File: config.mk
export PLATFORM = asap7
export DESIGN_NAME = memory_stage
export DESIGN_NICKNAME = d
export VERILOG_FILES = /design/src/rtl/batpu_pkg.sv /design/src/rtl/memory_stage_data_ram.sv /design/src/rtl/memory_stage.sv
export SDC_FILE = /design/constraint.sdc
export NUM_CORES = 2
export LEC_CHECK = 0
export ABC_AREA = 1
export BUFFER_PORTS_ARGS = -buffer_cell BUFx2_ASAP7_75t_R
export CORE_UTILIZATION = 40
export CORNER = BC
export CTS_CLUSTER_SIZE = 24
export DETAILED_ROUTE_END_ITERATION = 12
export PLACE_DENSITY_LB_ADDON = 0.2
export REMOVE_ABC_BUFFERS = 1
export SYNTH_ARGS = -nofsm -noshare
export SYNTH_HDL_FRONTEND = slang
export SYNTH_SLANG_ARGS = --single-unit
export TNS_END_PERCENT = 100
File: constraint.sdc
# times in ps, capacitances in fF
create_clock -name clk -period 340 [get_ports clk]
set_clock_uncertainty 10 [all_clocks]
set_input_delay 0 -clock clk [delete_from_list [all_inputs] [get_ports clk]]
set_output_delay 0 -clock clk [all_outputs]
set_load 0.5 [all_outputs]
File: src/rtl/batpu_pkg.sv
// rtl/batpu_pkg.sv - shared control-word indices, memory-stage FSM states and address map
package batpu_pkg;

  // Control word layout as produced by decode and carried through execute
  localparam int CTR_REG_WE  = 0;
  localparam int CTR_DST_LO  = 1;
  localparam int CTR_DST_HI  = 2;
  localparam int CTR_MEM2REG = 3;
  localparam int CTR_HLT     = 4;
  localparam int CTR_MEM_RD  = 5;
  localparam int CTR_MEM_WR  = 6;
  localparam int CTR_W       = 7;
  localparam int CTR_WB_W    = 5;

  // Address map: everything at or above IO_BASE_DEFAULT is the I/O port
  localparam int IO_BASE_DEFAULT = 240;
  localparam int IO_ADDR_W       = 4;

  // Memory-stage handshake states (fixed encodings kept for older tools and dumps)
  localparam logic [1:0] ST_IDLE = 2'd0;
  localparam logic [1:0] ST_WAIT = 2'd1;
  localparam logic [1:0] ST_DONE = 2'd2;

  typedef enum logic [1:0] {
    IDLE = ST_IDLE,
    WAIT = ST_WAIT,
    DONE = ST_DONE
  } mem_fsm_t;

  // True when the control word requests any data-memory access
  function automatic logic is_mem_op(input logic [CTR_W-1:0] ctr);
    return ctr[CTR_MEM_RD] | ctr[CTR_MEM_WR];
  endfunction

endpackage

File: src/rtl/memory_stage_data_ram.sv
// rtl/memory_stage_data_ram.sv - single-port data RAM with synchronous read and write
module data_ram
  import batpu_pkg::*;
#(
  parameter int DATA_W = 8,
  parameter int DEPTH  = IO_BASE_DEFAULT,
  parameter int AW     = $clog2(DEPTH)
) (
  input  logic              clk,
  input  logic              rst_n,
  input  logic              we,
  input  logic              re,
  input  logic [AW-1:0]     addr,
  input  logic [DATA_W-1:0] wdata,
  output logic [DATA_W-1:0] rdata
);

  logic [DATA_W-1:0] mem_q [DEPTH];
  logic [DATA_W-1:0] rdata_q, rdata_d;

  // Read data only changes when a load actually leaves the stage
  always_comb begin
    rdata_d = rdata_q;
    if (re) begin
      rdata_d = mem_q[addr];
    end
  end

  // Storage array: contents survive reset, as a real RAM macro would
  always_ff @(posedge clk) begin
    if (we) begin
      mem_q[addr] <= wdata;
    end
  end

  // Registered read port, cleared by reset so from_memory starts at zero
  always_ff @(posedge clk or negedge rst_n) begin
    if (!rst_n) begin
      rdata_q <= '0;
    end else begin
      rdata_q <= rdata_d;
    end
  end

  assign rdata = rdata_q;

endmodule

File: src/rtl/memory_stage.sv
// rtl/memory_stage.sv - EX->WB memory stage with RAM, stalling I/O req/ack FSM; watchdog under MEM_IO_TIMEOUT_EN
module memory_stage
  import batpu_pkg::*;
#(
  parameter int DATA_W         = 8,
  parameter int ADDR_W         = 8,
  parameter int IO_BASE        = IO_BASE_DEFAULT,
  parameter int TIMEOUT_CYCLES = 64
) (
  input  logic                 clk,
  input  logic                 async_rst_n,
  input  logic                 clk_en,
  input  logic                 sync_rst,
  input  logic [DATA_W-1:0]    alu_result,
  input  logic [DATA_W-1:0]    store_data,
  input  logic [15:0]          inst_in,
  input  logic [CTR_W-1:0]     ctr_word_in,
  output logic [DATA_W-1:0]    from_alu,
  output logic [DATA_W-1:0]    from_memory,
  output logic [15:0]          inst_bus,
  output logic [CTR_WB_W-1:0]  ctr_word_out,
  output logic                 mem_stall,
  output logic                 io_req,
  output logic                 io_we,
  output logic [IO_ADDR_W-1:0] io_addr,
  output logic [DATA_W-1:0]    io_wdata,
  input  logic [DATA_W-1:0]    io_rdata,
  input  logic                 io_ack,
  output logic                 io_timeout
);

  localparam int RAM_AW = $clog2(IO_BASE);

  if (TIMEOUT_CYCLES < 2 || TIMEOUT_CYCLES > 256) begin : g_bad_timeout
    $error("memory_stage: TIMEOUT_CYCLES must be within 2..256 for the 8-bit watchdog");
  end
  if (IO_BASE < 2 || IO_BASE > (1 << ADDR_W) || RAM_AW > ADDR_W) begin : g_bad_io_base
    $error("memory_stage: IO_BASE must fit the address space");
  end

  // Input (EX/MEM) registers
  logic [DATA_W-1:0] alu_q, alu_d;
  logic [DATA_W-1:0] sdata_q, sdata_d;
  logic [15:0]       inst_q, inst_d;
  logic [CTR_W-1:0]  ctr_q, ctr_d;

  // Load-data source for the instruction that just left, and captured I/O data
  logic              sel_io_q, sel_io_d;
  logic [DATA_W-1:0] io_q, io_d;

  mem_fsm_t state_q, state_d;

  logic [ADDR_W-1:0] addr;
  logic              mem_rd, mem_wr, is_load;
  logic              in_io_range, is_io, advance;
  logic              ram_we, ram_re;
  logic [DATA_W-1:0] ram_rdata;

  // Decode of the held instruction; a read+write combination is treated as a write
  assign addr        = alu_q[ADDR_W-1:0];
  assign mem_rd      = ctr_q[CTR_MEM_RD];
  assign mem_wr      = ctr_q[CTR_MEM_WR];
  assign is_load     = mem_rd & ~mem_wr;
  assign in_io_range = (int'(addr) >= IO_BASE);
  assign is_io       = is_mem_op(ctr_q) & in_io_range;

  // Stall depends only on registered state, so gating clk_en with it cannot loop
  assign mem_stall = ((state_q == IDLE) & is_io) | (state_q == WAIT);
  assign advance   = clk_en & ~mem_stall;

  // RAM is touched only on the edge where its instruction leaves the stage
  assign ram_we = advance & mem_wr & ~in_io_range;
  assign ram_re = advance & is_load & ~in_io_range;

  data_ram #(
    .DATA_W(DATA_W),
    .DEPTH (IO_BASE),
    .AW    (RAM_AW)
  ) u_data_ram (
    .clk  (clk),
    .rst_n(async_rst_n),
    .we   (ram_we),
    .re   (ram_re),
    .addr (alu_q[RAM_AW-1:0]),
    .wdata(sdata_q),
    .rdata(ram_rdata)
  );

  // Pipeline register next-state: hold, load inputs, or load a bubble on flush
  always_comb begin
    alu_d    = alu_q;
    sdata_d  = sdata_q;
    inst_d   = inst_q;
    ctr_d    = ctr_q;
    sel_io_d = sel_io_q;
    if (advance) begin
      sel_io_d = is_io;
      if (sync_rst) begin
        alu_d   = '0;
        sdata_d = '0;
        inst_d  = '0;
        ctr_d   = '0;
      end else begin
        alu_d   = alu_result;
        sdata_d = store_data;
        inst_d  = inst_in;
        ctr_d   = ctr_word_in;
      end
    end
  end

`ifdef MEM_IO_TIMEOUT_EN
  logic [7:0] cnt_q, cnt_d;
  logic       io_timeout_q, io_timeout_d;
`endif

  // I/O handshake FSM; runs every cycle regardless of clk_en
  always_comb begin
    state_d = state_q;
    io_d    = io_q;
`ifdef MEM_IO_TIMEOUT_EN
    io_timeout_d = 1'b0;
`endif
    case (state_q)
      IDLE: begin
        if (is_io) begin
          state_d = WAIT;
        end
      end
      WAIT: begin
        if (io_ack) begin
          state_d = DONE;
          io_d    = io_rdata;
`ifdef MEM_IO_TIMEOUT_EN
        end else if (cnt_q == 8'(TIMEOUT_CYCLES - 1)) begin
          state_d      = DONE;
          io_d         = {DATA_W{1'b1}};
          io_timeout_d = 1'b1;
`endif
        end
      end
      DONE: begin
        if (advance) begin
          state_d = IDLE;
        end
      end
      default: state_d = IDLE;
    endcase
`ifdef MEM_IO_TIMEOUT_EN
    cnt_d = (state_q == WAIT && state_d == WAIT) ? cnt_q + 8'd1 : 8'd0;
`endif
  end

  // State and pipeline registers
  always_ff @(posedge clk or negedge async_rst_n) begin
    if (!async_rst_n) begin
      alu_q    <= '0;
      sdata_q  <= '0;
      inst_q   <= '0;
      ctr_q    <= '0;
      sel_io_q <= 1'b0;
      io_q     <= '0;
      state_q  <= IDLE;
`ifdef MEM_IO_TIMEOUT_EN
      cnt_q        <= '0;
      io_timeout_q <= 1'b0;
`endif
    end else begin
      alu_q    <= alu_d;
      sdata_q  <= sdata_d;
      inst_q   <= inst_d;
      ctr_q    <= ctr_d;
      sel_io_q <= sel_io_d;
      io_q     <= io_d;
      state_q  <= state_d;
`ifdef MEM_IO_TIMEOUT_EN
      cnt_q        <= cnt_d;
      io_timeout_q <= io_timeout_d;
`endif
    end
  end

`ifdef MEM_IO_TIMEOUT_EN
  assign io_timeout = io_timeout_q;
`else
  assign io_timeout = 1'b0;
`endif

  assign from_alu     = alu_q;
  assign inst_bus     = inst_q;
  assign ctr_word_out = ctr_q[CTR_WB_W-1:0];
  assign from_memory  = sel_io_q ? io_q : ram_rdata;

  // The port sees the held instruction for the whole request
  assign io_req   = (state_q == WAIT);
  assign io_we    = io_req & mem_wr;
  assign io_addr  = IO_ADDR_W'(addr - ADDR_W'(IO_BASE));
  assign io_wdata = sdata_q;

endmodule

==> reports/qor.txt <==
Via Count: 99300
synth top area cells: DFFHQNx1, NOR2x1, NAND2x1, OA21x2, AOI21x1
Netlist cell types: 28
Max Clock Freq: 2.92 GHz
setup violators final: 1
I/O pin count: 105
Initial Util: 0.401
PwrDens: 21800 nW/um^2
Die ar.: 3750 um^2
share of cells above drive strength 1: 0.263
row count: 219
outcome: finished, violations left
vias per std cell: 8.10
CP Class: flop to flop
P_leak: 1070 nW
yosys warns: 1
most common cell after layout, fill and taps aside: NOR2x1
crit end category: flop
Yosys reg bits: 1978
Slew @ Worst Pin: 276 ps
initial drt markers: 1560
WP data arrival: 405 ps
crit start category: flop
Mapped Cells: 10900
normalized max-slew margin: 0.136
DP Area: 1430 um^2
TritonCTS clock tree: done
Clock Path Buffers: 3
core area: 3500 um^2
global-route usage over all layers: 0.122
most frequent cells in the layout: NOR2x1, DFFHQNx1, NAND2x1, OA21x2, BUFx2
sequential cell area fraction in the yosys report: 0.414
P&R area growth vs syn: 9.64%
CTS clock-pin slew for the worst setup and hold paths: 17 ps
Die Y: 61.2 um
TritonRoute pass-1 iters: 4
Post-route DRC: 0
WP data required: 402 ps
Syn Area/Cell: 0.129 um^2
PnR worst setup slack: -2.73 ps
Chip Width: 61.2 um
dpl hpwl: 25800 um
failing checks: negative setup slack
H-Tree Depth: 3
RSZ-0062 raised after global routing: true
final instance area: 1540 um^2
min-delay worst type: primary input to flop
WL/cell: 3.22 um
max-slew violation total from the final report: 0
Routed WL: 39400 um
Antenna Violating Nets Remaining: 0
number of global-route vias before repair: 84800
Final #Nets: 11600
Clock Latency Late Sink: 99 ps
Final Critical Period: 343 ps
gr ovfl total: 0
post-layout util: 0.440
top cell type's share of synthesized area: 0.399
root buffer cell: BUFx16f
largest net degree at the start of global routing: 60
number of max-cap violations: 0
fin crit share: 1.01
GP Congestion: 0.590
first-pass GRT wire length: 55400 um
Worst Path Max Fanout: 37
Yosys top cell by area: DFFHQNx1
cts bufs inserted: 105
IO buf count: 103
CTS Sinks: 1978
Ant. Diodes: 0
Final Hold Violating Endpoints: 0
mapped cell area: 1400 um^2
maximum VDD drop: 9160 uV
final cells by class:
| cell class | instances | area [um^2] |
|---|---|---|
| Multi-Input combinational cell | 7561 | 734 |
| Tie cell | 59 | 2.58 |
| Tap cell | 659 | 19.2 |
| Inverter | 525 | 23.5 |
| Timing Repair Buffer | 1275 | 116 |
| Fill cell | 16500 | 1960 |
| Clock inverter | 25 | 3.18 |
| Clock buffer | 170 | 59.2 |
| Sequential cell | 1978 | 582 |
repair_timing:
action / 4_1_cts / 5_1_grt
hold buffers: 506 / 0
cloned: 0 / 3
endpoints found under the hold margin: 172 / 0
gates resized for setup: 17 / 86
endpoints found under the setup margin: 10 / 169
setup buffers: 11 / 58
pin swaps: 1 / 34
metal layers:
layer / routed length [um] / vias to the layer above / global-route usage
M7: 22 / - / 0.000541
M6: 1 / 12 / 0
M5: 748 / 14 / 0.0159
M4: 3990 / 453 / 0.0293
M3: 19000 / 5745 / 0.249
M2: 15600 / 56900 / 0.296
M1: - / 36200 / -
critical path: stages, from the launching register on:
cell and delay (ps):
DFFASRHQNx1 44, BUFx6f 19, BUFx6f 21, BUFx6f 22
NOR2x1 24, OAI21x1 10, AOI21x1 14, NOR2x1 16
AOI21x1 15, NOR2x1 17, NAND2x1 16, NOR3x1 19
AOI21x1 12
stage by stage:
step	setup TNS, ps	worst slack, ps	hold slack [ps]	std cells	power (mW)
6_report	-2.73	-2.73	31.6	12300	33.5
5_1_grt	-67.0	-6.43	20.3	12300	34.4
4_1_cts	0	0.965	0.0976	12200	33.1
3_5_place_dp	-22.9	-14.0	5.22	11500	24.4
3_3_place_gp	-16.0	-7.38	5.08	11500	24.4
2_1_floorplan	-6850050	-6911	-26.9	10100	21.2
final timing paths:
path	from	end	slack, ps	cells after the start
worst min-delay path	alu_result[0]	from_alu[0]	32	12
max in group asynchronous	async_rst_n	inst_bus[0]	156	13
worst max-delay path	from_alu[0]	u_data_ram.rdata[4]	-3	12
min in group asynchronous	async_rst_n	u_data_ram.rdata[4]	35	12
worst min register to register	u_data_ram.mem_q[5][2]	u_data_ram.mem_q[5][2]	35	2
worst max register to register	from_alu[0]	u_data_ram.rdata[4]	-3	12
power breakdown:
group / switching (mW) / internal [mW] / total (mW) / leakage [nW]
clock network: 3.32 / 5.25 / 8.57 / 62.3
logic: 9.72 / 5.03 / 14.8 / 743
registers: 0.453 / 9.75 / 10.2 / 262
synthesized netlist by cell type:
master / count
OAI21x1: 505
BUFx5: 9
NAND2x1: 1841
INVx2: 2
NOR3x1: 5
AO22x1: 26
BUFx4: 13
BUFx2: 619
DFFASRHQNx1: 58
AND2x4: 10
BUFx3: 152
BUFx12f: 2
AOI21x1: 565
TIELOx1: 1
AO21x1: 536
AND3x1: 56
AOI22x1: 137
OR2x2: 1
DFFHQNx1: 1920
NAND2x2: 37
NOR2x1: 2244
INVx1: 523
TIEHIx1: 1
OA21x2: 1435
AND2x2: 53
BUFx6f: 39
OAI22x1: 106
NOR2x2: 3
state kept, by name, summed over array words and instances (netlist names):
signal / cells
inst_bus: 16
state_q: 2
io_q: 8
sel_io_q: 1
io_wdata: 8
u_data_ram.mem_q: 1920
u_data_ram.rdata: 8
ctr_q: 7
from_alu: 8
cells by family (layout without fill, tap and decap cells):
family,Yosys count,after routing,synth area share
AO/OA/AOI/OAI,3310,3310,0.254
buffers and inverters,1359,1995,0.0641
flip-flops,1978,1978,0.414
other,2,59,0.0000623
AND/OR/NAND/NOR,4250,4251,0.267
No activity file was read; power rests on OpenSTA's default activity.
